<file path="src/rtl/collectible_ctrl.sv">
// Game-logic controller for the collectible square: spawns it at an LFSR-chosen
// position, expires it after a frame timeout and detects player collection.
module collectible_ctrl #(
  parameter int          H_ACTIVE       = 800,
  parameter int          V_ACTIVE       = 600,
  parameter int          SQ_SIZE        = 10,
  parameter int          PLAYER_W       = 32,
  parameter int          PLAYER_H       = 32,
  parameter int          TIMEOUT_FRAMES = 300,
  parameter int          GAP_FRAMES     = 30,
  parameter logic [15:0] LFSR_SEED      = 16'hACE1,
  parameter int          MAX_TRIES      = 16
) (
  input  logic        clk,
  input  logic        rst,
  input  logic        enable,
  input  logic        score_clr,
  input  logic        vblnk,
  input  logic [10:0] player_x,
  input  logic [10:0] player_y,
  output logic [10:0] sq_x,
  output logic [10:0] sq_y,
  output logic        sq_visible,
  output logic        collect_pulse,
  output logic [15:0] score
);

  localparam logic [10:0] X_MAX    = 11'(H_ACTIVE - SQ_SIZE);
  localparam logic [10:0] Y_MAX    = 11'(V_ACTIVE - SQ_SIZE);
  localparam logic [10:0] X_SPAN   = 11'(H_ACTIVE - SQ_SIZE + 1);
  localparam logic [10:0] Y_SPAN   = 11'(V_ACTIVE - SQ_SIZE + 1);
  localparam logic [15:0] SEED_EFF = (LFSR_SEED == 16'h0000) ? 16'h0001 : LFSR_SEED;
  localparam int          TRY_W    = (MAX_TRIES < 1) ? 1 : $clog2(MAX_TRIES + 1);
  localparam logic [TRY_W-1:0] TRY_LIMIT = TRY_W'(MAX_TRIES);
  localparam logic [15:0] TO_LAST  = 16'(TIMEOUT_FRAMES - 1);
  localparam logic [15:0] GAP_LAST = 16'(((GAP_FRAMES == 0) ? 1 : GAP_FRAMES) - 1);

  typedef enum logic [1:0] {
    IDLE,
    SPAWN,
    ACTIVE,
    GAP
  } state_e;

  state_e           state_q, state_d;
  logic [15:0]      lfsr_q, lfsr_d;
  logic             vblnk_q;
  logic [15:0]      cnt_q, cnt_d;
  logic [TRY_W-1:0] tries_q, tries_d;
  logic             x_ok_q, x_ok_d;
  logic             y_ok_q, y_ok_d;
  logic [10:0]      sq_x_q, sq_x_d;
  logic [10:0]      sq_y_q, sq_y_d;
  logic             vis_q, vis_d;
  logic             pulse_q, pulse_d;
  logic [15:0]      score_q, score_d;

  logic        tick;
  logic [10:0] cx, cy;
  logic        cx_ok, cy_ok;
  logic [10:0] cx_fold, cy_fold;
  logic [11:0] px_w, py_w, sx_w, sy_w;
  logic        hit;
  logic [15:0] score_inc;

  assign tick   = vblnk & ~vblnk_q;
  assign lfsr_d = {lfsr_q[14:0], lfsr_q[15] ^ lfsr_q[13] ^ lfsr_q[12] ^ lfsr_q[10]};

  assign cx      = {1'b0, lfsr_q[9:0]};
  assign cy      = {1'b0, lfsr_q[15:6]};
  assign cx_ok   = (cx <= X_MAX);
  assign cy_ok   = (cy <= Y_MAX);
  // Fallback after the attempt limit: fold an out-of-range candidate back into range.
  assign cx_fold = cx_ok ? cx : (cx - X_SPAN);
  assign cy_fold = cy_ok ? cy : (cy - Y_SPAN);

  assign px_w = {1'b0, player_x};
  assign py_w = {1'b0, player_y};
  assign sx_w = {1'b0, sq_x_q};
  assign sy_w = {1'b0, sq_y_q};
  assign hit  = (px_w < sx_w + 12'(SQ_SIZE)) && (sx_w < px_w + 12'(PLAYER_W)) &&
                (py_w < sy_w + 12'(SQ_SIZE)) && (sy_w < py_w + 12'(PLAYER_H));

  assign score_inc = (score_q == 16'hFFFF) ? score_q : (score_q + 16'd1);

  always_comb begin
    state_d = state_q;
    cnt_d   = cnt_q;
    tries_d = tries_q;
    x_ok_d  = x_ok_q;
    y_ok_d  = y_ok_q;
    sq_x_d  = sq_x_q;
    sq_y_d  = sq_y_q;
    vis_d   = vis_q;
    pulse_d = 1'b0;
    score_d = score_q;

    unique case (state_q)
      IDLE: begin
        vis_d = 1'b0;
        if (enable && tick) begin
          state_d = SPAWN;
          tries_d = '0;
          x_ok_d  = 1'b0;
          y_ok_d  = 1'b0;
        end
      end

      SPAWN: begin
        if (tries_q >= TRY_LIMIT) begin
          if (!x_ok_q) sq_x_d = cx_fold;
          if (!y_ok_q) sq_y_d = cy_fold;
          x_ok_d  = 1'b1;
          y_ok_d  = 1'b1;
          state_d = ACTIVE;
          vis_d   = 1'b1;
          cnt_d   = '0;
        end else begin
          tries_d = tries_q + TRY_W'(1);
          if (!x_ok_q && cx_ok) begin
            sq_x_d = cx;
            x_ok_d = 1'b1;
          end
          if (!y_ok_q && cy_ok) begin
            sq_y_d = cy;
            y_ok_d = 1'b1;
          end
          if (x_ok_d && y_ok_d) begin
            state_d = ACTIVE;
            vis_d   = 1'b1;
            cnt_d   = '0;
          end
        end
      end

      ACTIVE: begin
        // Collision is tested before the timeout so a same-frame tie still scores.
        if (tick) begin
          if (hit) begin
            pulse_d = 1'b1;
            score_d = score_inc;
            vis_d   = 1'b0;
            cnt_d   = '0;
            state_d = GAP;
          end else if (cnt_q == TO_LAST) begin
            vis_d   = 1'b0;
            cnt_d   = '0;
            state_d = GAP;
          end else begin
            cnt_d = cnt_q + 16'd1;
          end
        end
      end

      GAP: begin
        if (tick) begin
          if (cnt_q == GAP_LAST) begin
            state_d = SPAWN;
            cnt_d   = '0;
            tries_d = '0;
            x_ok_d  = 1'b0;
            y_ok_d  = 1'b0;
          end else begin
            cnt_d = cnt_q + 16'd1;
          end
        end
      end

      default: state_d = IDLE;
    endcase

    if (!enable) begin
      state_d = IDLE;
      vis_d   = 1'b0;
      cnt_d   = '0;
      pulse_d = 1'b0;
      score_d = score_q;
      sq_x_d  = sq_x_q;
      sq_y_d  = sq_y_q;
    end

    if (score_clr) score_d = '0;
  end

  always_ff @(posedge clk or posedge rst) begin
    if (rst) begin
      state_q <= IDLE;
      lfsr_q  <= SEED_EFF;
      vblnk_q <= 1'b0;
      cnt_q   <= '0;
      tries_q <= '0;
      x_ok_q  <= 1'b0;
      y_ok_q  <= 1'b0;
      sq_x_q  <= '0;
      sq_y_q  <= '0;
      vis_q   <= 1'b0;
      pulse_q <= 1'b0;
      score_q <= '0;
    end else begin
      state_q <= state_d;
      lfsr_q  <= lfsr_d;
      vblnk_q <= vblnk;
      cnt_q   <= cnt_d;
      tries_q <= tries_d;
      x_ok_q  <= x_ok_d;
      y_ok_q  <= y_ok_d;
      sq_x_q  <= sq_x_d;
      sq_y_q  <= sq_y_d;
      vis_q   <= vis_d;
      pulse_q <= pulse_d;
      score_q <= score_d;
    end
  end

  assign sq_x          = sq_x_q;
  assign sq_y          = sq_y_q;
  assign sq_visible    = vis_q;
  assign collect_pulse = pulse_q;
  assign score         = score_q;

endmodule
</file>
<file path="config.mk">
export PLATFORM = asap7
export DESIGN_NAME = collectible_ctrl
export DESIGN_NICKNAME = d
export VERILOG_FILES = /design/src/rtl/collectible_ctrl.sv
export SDC_FILE = /design/constraint.sdc
export NUM_CORES = 1
export LEC_CHECK = 0
export ABC_AREA = 1
export BUFFER_PORTS_ARGS = -buffer_cell BUFx2_ASAP7_75t_R
export CELL_PAD_IN_SITES_DETAIL_PLACEMENT = 1
export CELL_PAD_IN_SITES_GLOBAL_PLACEMENT = 1
export CORE_UTILIZATION = 48
export CORNER = WC
export DETAILED_ROUTE_END_ITERATION = 10
export PLACE_DENSITY = 0.94
export SYNTH_ARGS = -nofsm -noshare
export SYNTH_HDL_FRONTEND = slang
export SYNTH_SLANG_ARGS = --single-unit
</file>
<file path="constraint.sdc">
# times in ps, capacitances in fF
create_clock -name clk -period 750 [get_ports clk]
set_input_delay 112.5 -clock clk [delete_from_list [all_inputs] [get_ports clk]]
set_output_delay 112.5 -clock clk [all_outputs]
set_load 0.5 [all_outputs]
</file>
==> results.py, run 1 <==
metrics = {
    "setup_path": {
        "timing.critical_path.to": "cnt_q[14]",
        "worst_setup_path_start_kind": "register",
        "rr_endpoint": "cnt_q[14]",
        "startpoint": "sq_x[3]",
        "critPathMaxFanout": 16,
        "cp.arrival_ps": 780,
        "rr_worst_depth": 13,
        "timing.rr.start": "sq_x[3]",
        "rrSetupSlack_ps": 51,
        "setup.worst_path.class": "register to register",
        "worst_ep_required_time_ps": 831,
        "endpoint_kind": "register",
    },
    "timing": {
        "finalWorstPathRequiredPeriod_ps": 699,
        "worst_slew_pin_slew_ps": 270,
        "fin_hold_ws_ps": 16.8,
        "hold_viol": 0,
        "skew_ps": 6.46,
        "slew_headroom_pct": 15.5,
        "min_period_over_period_pct": 93.2,
        "slew_violations": 0,
        "setup_viol": 0,
        "rsz0062_at_grt": "false",
        "max_freq_mhz": 1430,
        "fin_tns_setup_ps": 0,
    },
    "logic_synthesis": {
        "seq_area_frac_synth_pct": 32.5,
        "avgSynthCellArea_um2": 0.126,
        "synth.cell_area_um2": 93.2,
        "synth_warnings": 1,
        "synth_cells": 739,
        "ys_seq_elements": 80,
        "synth_cell_types": 36,
    },
    "worst_hold_path": {
        "min_path_type": "input pin to register",
    },
    "floorplanning": {
        "fp.coreArea_um2": 191,
        "rows": 51,
        "initial_utilization_pct": 48.8,
        "die_area_um2": 254,
        "ios": 67,
        "die_y_um": 15.9,
        "die_w_um": 15.9,
    },
    "layout": {
        "area_growth_pct": 12.5,
        "antenna_cells": 0,
        "finalNetCount": 909,
        "drive_above_1_share_pct": 23.3,
    },
    "power_and_ir_drop": {
        "p_leak_nw": 1060,
        "peakVddDrop_mv": 1.09,
        "power_density_nw_per_um2": 3280,
    },
    "run": {
        "cap_violations": 0,
    },
    "drt": {
        "drt_iter0_markers": 104,
        "m3RoutedLength_um": 937,
        "wl_m2_um": 628,
        "routed_via_density": 6.44,
        "ant_nets": 0,
        "wl_m4_um": 114,
        "drc": 0,
        "via_count": 6371,
        "drt-wirelength-per-cell_um": 1.75,
        "firstDrtPassIters": 3,
        "wl_um": 1730,
    },
    "placed_design": {
        "place.gp.congestion": 0.565,
        "io_buffers": 64,
        "dp_hpwl_um": 1390,
    },
    "clocking": {
        "clk_pin_slew_ps": 37,
        "clock_path_buffers": 2,
        "clock-sinks": 80,
        "cts_resized": 0,
        "hold_buffers": 0,
        "cts_buffers": 9,
        "htree_num_levels": 3,
        "root_buffer": "BUFx4",
        "insertion_delay_ps": 93,
        "cts_tree": "built",
        "postCtsSetupBuffers": 0,
    },
    "run_status": {
        "status": "finished clean",
    },
    "global_route": {
        "grt_usage_pct": 8.69,
        "grt_pass1_wl_um": 2890,
        "grt_pass1_vias": 6351,
        "grt.overflow.total": 0,
        "grt_max_degree": 44,
    },
}
sequential cells by signal (all words and copies together), names as in the netlist:
register and flops:
cnt_q 16, lfsr_q 16, score 16, sq_x 10, sq_y 10, tries_q 5
state_q 2, collect_pulse 1, sq_visible 1, vblnk_q 1, x_ok_q 1, y_ok_q 1
cells in the mapped netlist (all sizes together):
cell type,number,area (um^2)
BUF,23,2.14
TIEHI,1,0.0437
OR2,4,0.350
OR3,10,0.875
TIELO,1,0.0437
AOI211,3,0.525
AND2,23,2.01
OAI22,19,2.77
NOR3,13,2.35
AOI21,28,3.27
XNOR2,5,0.802
NAND2,110,10.3
AND4,3,0.306
AO32,1,0.117
AO22,3,0.394
OA21,18,1.84
MAJ,4,0.525
AOI22,7,1.02
AND5,3,0.350
OR4,1,0.102
AND3,20,1.75
AO21,36,3.15
NOR2,92,8.22
INV,138,6.12
OAI21,40,4.67
OA22,1,0.146
DFFASRHQN,80,30.3
XOR2,35,5.61
NAND3,17,3.12
area by class of cell:
type | count | area, um^2
clock buffer | 14 | 1.59
inverter | 138 | 6.15
sequential | 80 | 30.3
tie | 82 | 3.59
timing repair buffer | 75 | 5.55
fill | 1438 | 86.2
multi-input combinational | 496 | 54.5
tap | 102 | 2.97
clock inverter | 2 | 0.146
worst min path at each step:
stage / startpoint / to / slack (ps) / depth (start not counted)
5_1_grt: vblnk / vblnk_q / 9 / 1
6_report: vblnk / vblnk_q / 17 / 1
3_5_place_dp: lfsr_q[2] / lfsr_q[3] / 79 / 1
4_1_cts: vblnk / vblnk_q / 14 / 1
2_1_floorplan: lfsr_q[2] / lfsr_q[3] / 76 / 1
3_3_place_gp: lfsr_q[2] / lfsr_q[3] / 79 / 1
stage by stage:
step	cell area, um^2	setup slack (ps)	total power [mW]	instances	util [%]
detailed placement	103	54.3	0.283	973	54.0
floorplan	96.7	106	0.259	819	-
global route	105	20.4	0.359	989	54.9
global placement	103	72.7	0.280	973	54.0
CTS	105	50.7	0.345	989	54.9
finish	105	51.1	0.343	989	54.9
placed cells by master, fill, tap and decap left out, types with 6 or more instances in the layout:
master       netlist  routed
OA21x2            18      18
BUFx2             15      75
NAND2x2           11      11
AND2x2            23      23
NAND2x1           99      99
NOR2x1            89      89
TIEHIx1            1      80
OAI22x1           19      19
INVx1            132     131
OR3x1             10      10
AO21x1            36      36
NAND3x1           14      14
AOI21x1           28      28
AND3x1            20      20
AOI22x1            7       7
DFFASRHQNx1       80      80
OAI21x1           40      40
INVx2              6       6
XOR2x2            35      35
NOR3x1            11      11
BUFx4              0       9
metal layers:
metal | vias up | GRT usage [%] | part of all wire (%)
M1 | 2529 | - | -
M2 | 3577 | 18.6 | 36
M3 | 208 | 19.3 | 54
M4 | 57 | 1.66 | 6.6
M5 | 0 | 2.41 | 3.1
M6 | 0 | 0 | 0
M7 | - | 0 | 0
critical path: stages, from the launching register on:
cell         delay, ps
DFFASRHQNx1        124
OAI21x1             74
NAND3x2             62
NOR2x2              27
INVx1               26
NAND2x1             20
OAI21x1             30
NOR2x1              32
NAND2x1             24
NOR2x1              22
NOR3x1              37
AOI21x1             27
OAI21x1            125
OAI22x1             45
logic make-up after synthesis:
| logic type | count (synthesis) | share of synthesized area, % |
|---|---|---|
| adders and majority gates | 4 | 0.563 |
| buffers and inverters | 161 | 8.87 |
| and+or+nand+nor | 296 | 31.9 |
| AOI/OAI and AO/OA | 156 | 19.2 |
| xor gates and xnor gates | 40 | 6.88 |
| DFF | 80 | 32.5 |
| other | 2 | 0.0939 |
where the power goes:
group	leakage, nW	total [mW]	switching, mW	internal [mW]
sequential	155	0.106	0.0190	0.0872
combinational	875	0.174	0.0982	0.0750
clock	28.8	0.0630	0.0327	0.0302
(Power assumes the default switching activity.)
==> run 2: changes to the inputs <==
BUFFER_PORTS_ARGS = not set   (was -buffer_cell BUFx2_ASAP7_75t_R)
CORE_UTILIZATION = 51   (was 48)
DONT_BUFFER_PORTS = 1   (was not set)
==> run 2 against run 1 <==
Non-clock buffer count down 60; first-iteration DRC count up 88%; clock power down 1%; setup slack better by 6.3 ps; core utilization up 1.5 points; largest power group unchanged; flip-flop and latch count unchanged; power down 3.7%; sequential power about the same; final cell count down 6.6%; fmax up 0.91%; register-to-register slack better by 6 ps.
==> results.py, run 2 (same netlist as run 1, synthesis figures left out) <==
metrics = {
    "run_status": {
        "status": "finished clean",
    },
    "placed_design": {
        "placedCellCount": 908,
        "dp_hpwl_um": 1360,
        "placed_area_um2": 98.5,
        "place.gp.congestion": 0.550,
        "io_buffers": 0,
    },
    "floorplanning": {
        "die_area_um2": 241,
        "rows": 49,
        "initial_utilization_pct": 52.4,
        "die_y_um": 15.5,
        "fp.coreArea_um2": 178,
        "ios": 67,
        "die_w_um": 15.5,
    },
    "clocking": {
        "clock-sinks": 80,
        "root_buffer": "BUFx4",
        "cts_resized": 0,
        "htree_num_levels": 3,
        "clk_pin_slew_ps": 35,
        "postCtsSetupBuffers": 0,
        "hold_buffers": 1,
        "cts_tree": "built",
        "cts_buffers": 9,
        "insertion_delay_ps": 93,
        "clock_path_buffers": 2,
    },
    "timing": {
        "rsz0062_at_grt": "false",
        "worst_slew_pin_slew_ps": 274,
        "finalWorstPathRequiredPeriod_ps": 693,
        "fin_hold_ws_ps": 16.4,
        "skew_ps": 6.36,
        "slew_headroom_pct": 14.4,
        "max_freq_mhz": 1440,
        "hold_viol": 0,
        "fin_tns_setup_ps": 0,
        "min_period_over_period_pct": 92.3,
        "slew_violations": 0,
        "setup_viol": 0,
    },
    "drt": {
        "ant_nets": 0,
        "drt_iter0_markers": 196,
        "m3RoutedLength_um": 875,
        "wl_m2_um": 625,
        "wl_m4_um": 114,
        "routed_via_density": 6.65,
        "via_count": 6140,
        "drc": 0,
        "drt-wirelength-per-cell_um": 1.80,
        "firstDrtPassIters": 3,
        "wl_um": 1670,
    },
    "global_route": {
        "grt_max_degree": 45,
        "grt_pass1_vias": 6049,
        "use_m2_pct": 18.9,
        "m4_usage_pct": 2.40,
        "grt_use_m3_pct": 18.4,
        "grt_most_used_layer": "M2",
        "grt.overflow.total": 0,
        "grt_usage_pct": 8.64,
        "grt_pass1_wl_um": 2800,
    },
    "setup_path": {
        "critPathMaxFanout": 16,
        "endpoint_kind": "register",
        "worst_setup_path_start_kind": "register",
        "rr_worst_depth": 13,
        "setup.worst_path.class": "register to register",
        "worst_ep_required_time_ps": 831,
        "cp.arrival_ps": 774,
    },
    "worst_hold_path": {
        "min_path_type": "input pin to register",
        "hold_depth": 1,
    },
    "layout": {
        "fin_cells": 924,
        "finalNetCount": 849,
        "area_growth_pct": 7.60,
        "final_cell_mix": "131 x INVx1, 99 x NAND2x1, 89 x NOR2x1, 80 x DFFASRHQNx1, 80 x TIEHIx1",
        "drive_above_1_share_pct": 17.7,
        "antenna_cells": 0,
        "final_common_cell": "INVx1",
        "finalInstanceArea_um2": 100,
    },
    "power_and_ir_drop": {
        "p_leak_nw": 968,
        "power_density_nw_per_um2": 3300,
        "power_mw": 0.331,
        "peakVddDrop_mv": 0.916,
    },
    "run": {
        "cap_violations": 0,
    },
}
-- run 2: cell count changes in the layout (fill, tap and decap cells not counted) --
cell / delta
INVx3: -1
BUFx3: -1
INVx4: +1
BUFx2: -60
-- run 2: worst max-delay path, cell delays in order, from the launching register on --
cell	delay [ps]
DFFASRHQNx1	122
OAI21x1	74
NAND3x2	62
NOR2x2	27
INVx1	26
NAND2x1	19
OAI21x1	29
NOR2x1	31
NAND2x1	24
NOR2x1	22
NOR3x1	35
AOI21x1	27
OAI21x1	129
OAI22x1	47
-- run 2: area by class of cell --
type,count,area [um^2]
well taps,98,2.86
repair buffers,15,1.17
flip-flops and latches,80,30.3
clock inverters,2,0.160
clock buffers,13,1.52
inverters,138,6.15
fillers,1301,77.6
multi-input cells,496,54.5
tie cells,82,3.59
-- run 2: metrics by stage --
step	setup slack, ps	util, %
floorplan	106	-
global placement	75.0	55.4
detailed placement	54.4	55.4
CTS	52.3	56.4
global route	19.7	56.4
finish	57.4	56.4
-- run 2: path summary, 6_finish.rpt --
path | from | to | slack [ps]
max in group asynchronous | rst | sq_y[8] | 542
min in group asynchronous | rst | cnt_q[14] | 35
max reg2reg | sq_x[3] | cnt_q[5] | 57
min | vblnk | vblnk_q | 16
min reg2reg | lfsr_q[2] | lfsr_q[3] | 78
max | sq_x[3] | cnt_q[5] | 57
-- run 2: power by group --
| group | total [mW] | leakage [nW] | switching [mW] | internal, mW |
|---|---|---|---|---|
| sequential | 0.105 | 155 | 0.0176 | 0.0872 |
| combinational | 0.164 | 785 | 0.0955 | 0.0673 |
| clock | 0.0621 | 28.2 | 0.0327 | 0.0293 |
-- run 2: metal layers --
layer | part of all wire, % | up-vias
M1 | - | 2408
M2 | 38 | 3430
M3 | 53 | 248
M4 | 6.8 | 54
M5 | 3.0 | 0
M6 | 0 | 0
M7 | 0 | -
==> run 3: changes to the inputs <==
CORE_ASPECT_RATIO = 0.7   (was not set)
clock period = 740 ps   (was 750 ps; I/O delays follow)
==> run 3 against run 2 <==
Setup slack got worse by 11 ps; core utilization down 0.48 points; first-iteration DRC count shrank 57%; routed wire length increased by 2.5%; register-to-register slack got worse by 11 ps; clock-buffer cell count shrank 1; power grew 0.44%; die area rose by 0.36%; critical path type unchanged; critical endpoint is now score[4]; largest power group unchanged.
==> results.py, run 3 (same netlist as run 1, synthesis figures left out) <==
metrics = {
    "run_status": {
        "status": "finished clean",
    },
    "layout": {
        "fin_cells": 907,
        "area_growth_pct": 6.84,
        "drive_above_1_share_pct": 17.6,
        "antenna_cells": 0,
        "final_cell_mix": "131 x INVx1, 99 x NAND2x1, 89 x NOR2x1, 80 x DFFASRHQNx1, 80 x TIEHIx1",
        "final_common_cell": "INVx1",
        "finalNetCount": 847,
    },
    "placed_design": {
        "dp_hpwl_um": 1400,
        "placedCellCount": 890,
        "io_buffers": 0,
        "place.gp.congestion": 0.564,
        "place_ws_ps": 52.1,
    },
    "drt": {
        "drt_iter0_markers": 85,
        "wl_um": 1710,
        "firstDrtPassIters": 3,
        "drc": 0,
        "drt-wirelength-per-cell_um": 1.88,
        "ant_nets": 0,
        "via_count": 6186,
        "routed_via_density": 6.82,
    },
    "timing": {
        "slew_violations": 0,
        "hold_viol": 0,
        "slew_headroom_pct": 46.3,
        "worst_slack_ps": 46.5,
        "fin_tns_setup_ps": 0,
        "max_freq_mhz": 1440,
        "min_period_over_period_pct": 93.7,
        "worst_slew_pin_slew_ps": 172,
        "finalWorstPathRequiredPeriod_ps": 693,
        "setup_viol": 0,
        "skew_ps": 6.91,
        "rsz0062_at_grt": "false",
    },
    "power_and_ir_drop": {
        "p_leak_nw": 964,
        "power_density_nw_per_um2": 3340,
        "peakVddDrop_mv": 1.55,
    },
    "clocking": {
        "hold_buffers": 1,
        "insertion_delay_ps": 94,
        "clock_path_buffers": 2,
        "root_buffer": "BUFx4",
        "postCtsSetupBuffers": 0,
        "htree_num_levels": 3,
        "cts_tree": "built",
        "cts_buffers": 9,
        "clock-sinks": 80,
        "clk_pin_slew_ps": 38,
        "cts_resized": 0,
    },
    "setup_path": {
        "endpoint_kind": "register",
        "path_buf_inv": 2,
        "critPathMaxFanout": 15,
        "cp_top_family": "simple AND/OR/NAND/NOR gates",
        "crit_slowest_cell": "DFFASRHQNx1",
        "crit_chain": "NOR2x2, NAND3x1, NOR3x2, NAND3x1, NOR3x1, NAND3x2, NOR3x1, NAND3x1, INVx1, OAI21x1, BUFx3, NAND2x1, NAND2x2",
        "cp.arrival_ps": 759,
        "setup.worst_path.class": "register to register",
        "timing.rr.start": "score[1]",
        "cpPeakStageDelay_ps": 109,
        "cp_common_cell": "NAND3x1",
        "startpoint": "score[1]",
        "worst_ep_required_time_ps": 805,
        "worst_setup_path_start_kind": "register",
    },
    "worst_hold_path": {
        "min_from": "vblnk",
        "min_path_type": "input pin to register",
    },
    "floorplanning": {
        "die_w_um": 18.2,
        "rows": 41,
        "die_y_um": 13.3,
        "ios": 67,
        "die_area_um2": 242,
        "fp.coreArea_um2": 178,
        "initial_utilization_pct": 52.3,
    },
    "run": {
        "cap_violations": 0,
    },
    "global_route": {
        "grt_max_degree": 48,
        "grt.overflow.total": 0,
        "grt_pass1_wl_um": 2850,
        "grt_pass1_vias": 5862,
        "grt_usage_pct": 8.91,
    },
}
-- run 3: power by group --
part	internal [mW]	switching, mW	total, mW
clock	0.0250	0.0350	0.0600
sequential	0.0884	0.0194	0.108
combinational	0.0675	0.0959	0.164
-- run 3: per-layer routing --
layer / GRT usage (%) / wire, um
M7: 0 / 0
M5: 1.59 / 45
M6: 0 / 0
M3: 17.2 / 811
M4: 2.65 / 153
M2: 22.2 / 697
-- run 3: worst paths after layout --
path / endpoint / slack (ps) / depth (start not counted)
min reg2reg: lfsr_q[12] / 78 / 1
min: vblnk_q / 13 / 1
max in group asynchronous: lfsr_q[0] / 513 / 2
max: score[4] / 47 / 13
max reg2reg: score[4] / 47 / 13
min in group asynchronous: cnt_q[10] / 17 / 1
-- run 3: area by class of cell --
type,instances,area [um^2]
Sequential cell,80,30.3
Fill cell,1328,78.6
Multi-Input combinational cell,496,54.5
Tap cell,82,2.39
Inverter,138,6.15
Tie cell,82,3.59
Timing Repair Buffer,13,1.01
Clock inverter,4,0.350
Clock buffer,12,1.24
-- run 3: stage by stage --
stage	util, %	cell area, um^2	power [mW]	hold WS, ps
finish	55.9	99.6	0.332	13.4
floorplan	-	96.7	0.262	76.5
global route	55.9	99.6	0.348	6.80
detailed placement	55.0	97.9	0.274	81.5
CTS	55.9	99.6	0.334	11.9
global placement	55.0	97.9	0.272	78.6
-- run 3: worst register-to-register path, stage by stage, from the launching register on --
cell,delay (ps)
DFFASRHQNx1,109
NOR2x2,36
NAND3x1,58
NOR3x2,50
NAND3x1,54
NOR3x1,61
NAND3x2,47
NOR3x1,45
NAND3x1,42
INVx1,25
OAI21x1,21
BUFx3,62
NAND2x1,37
NAND2x2,21
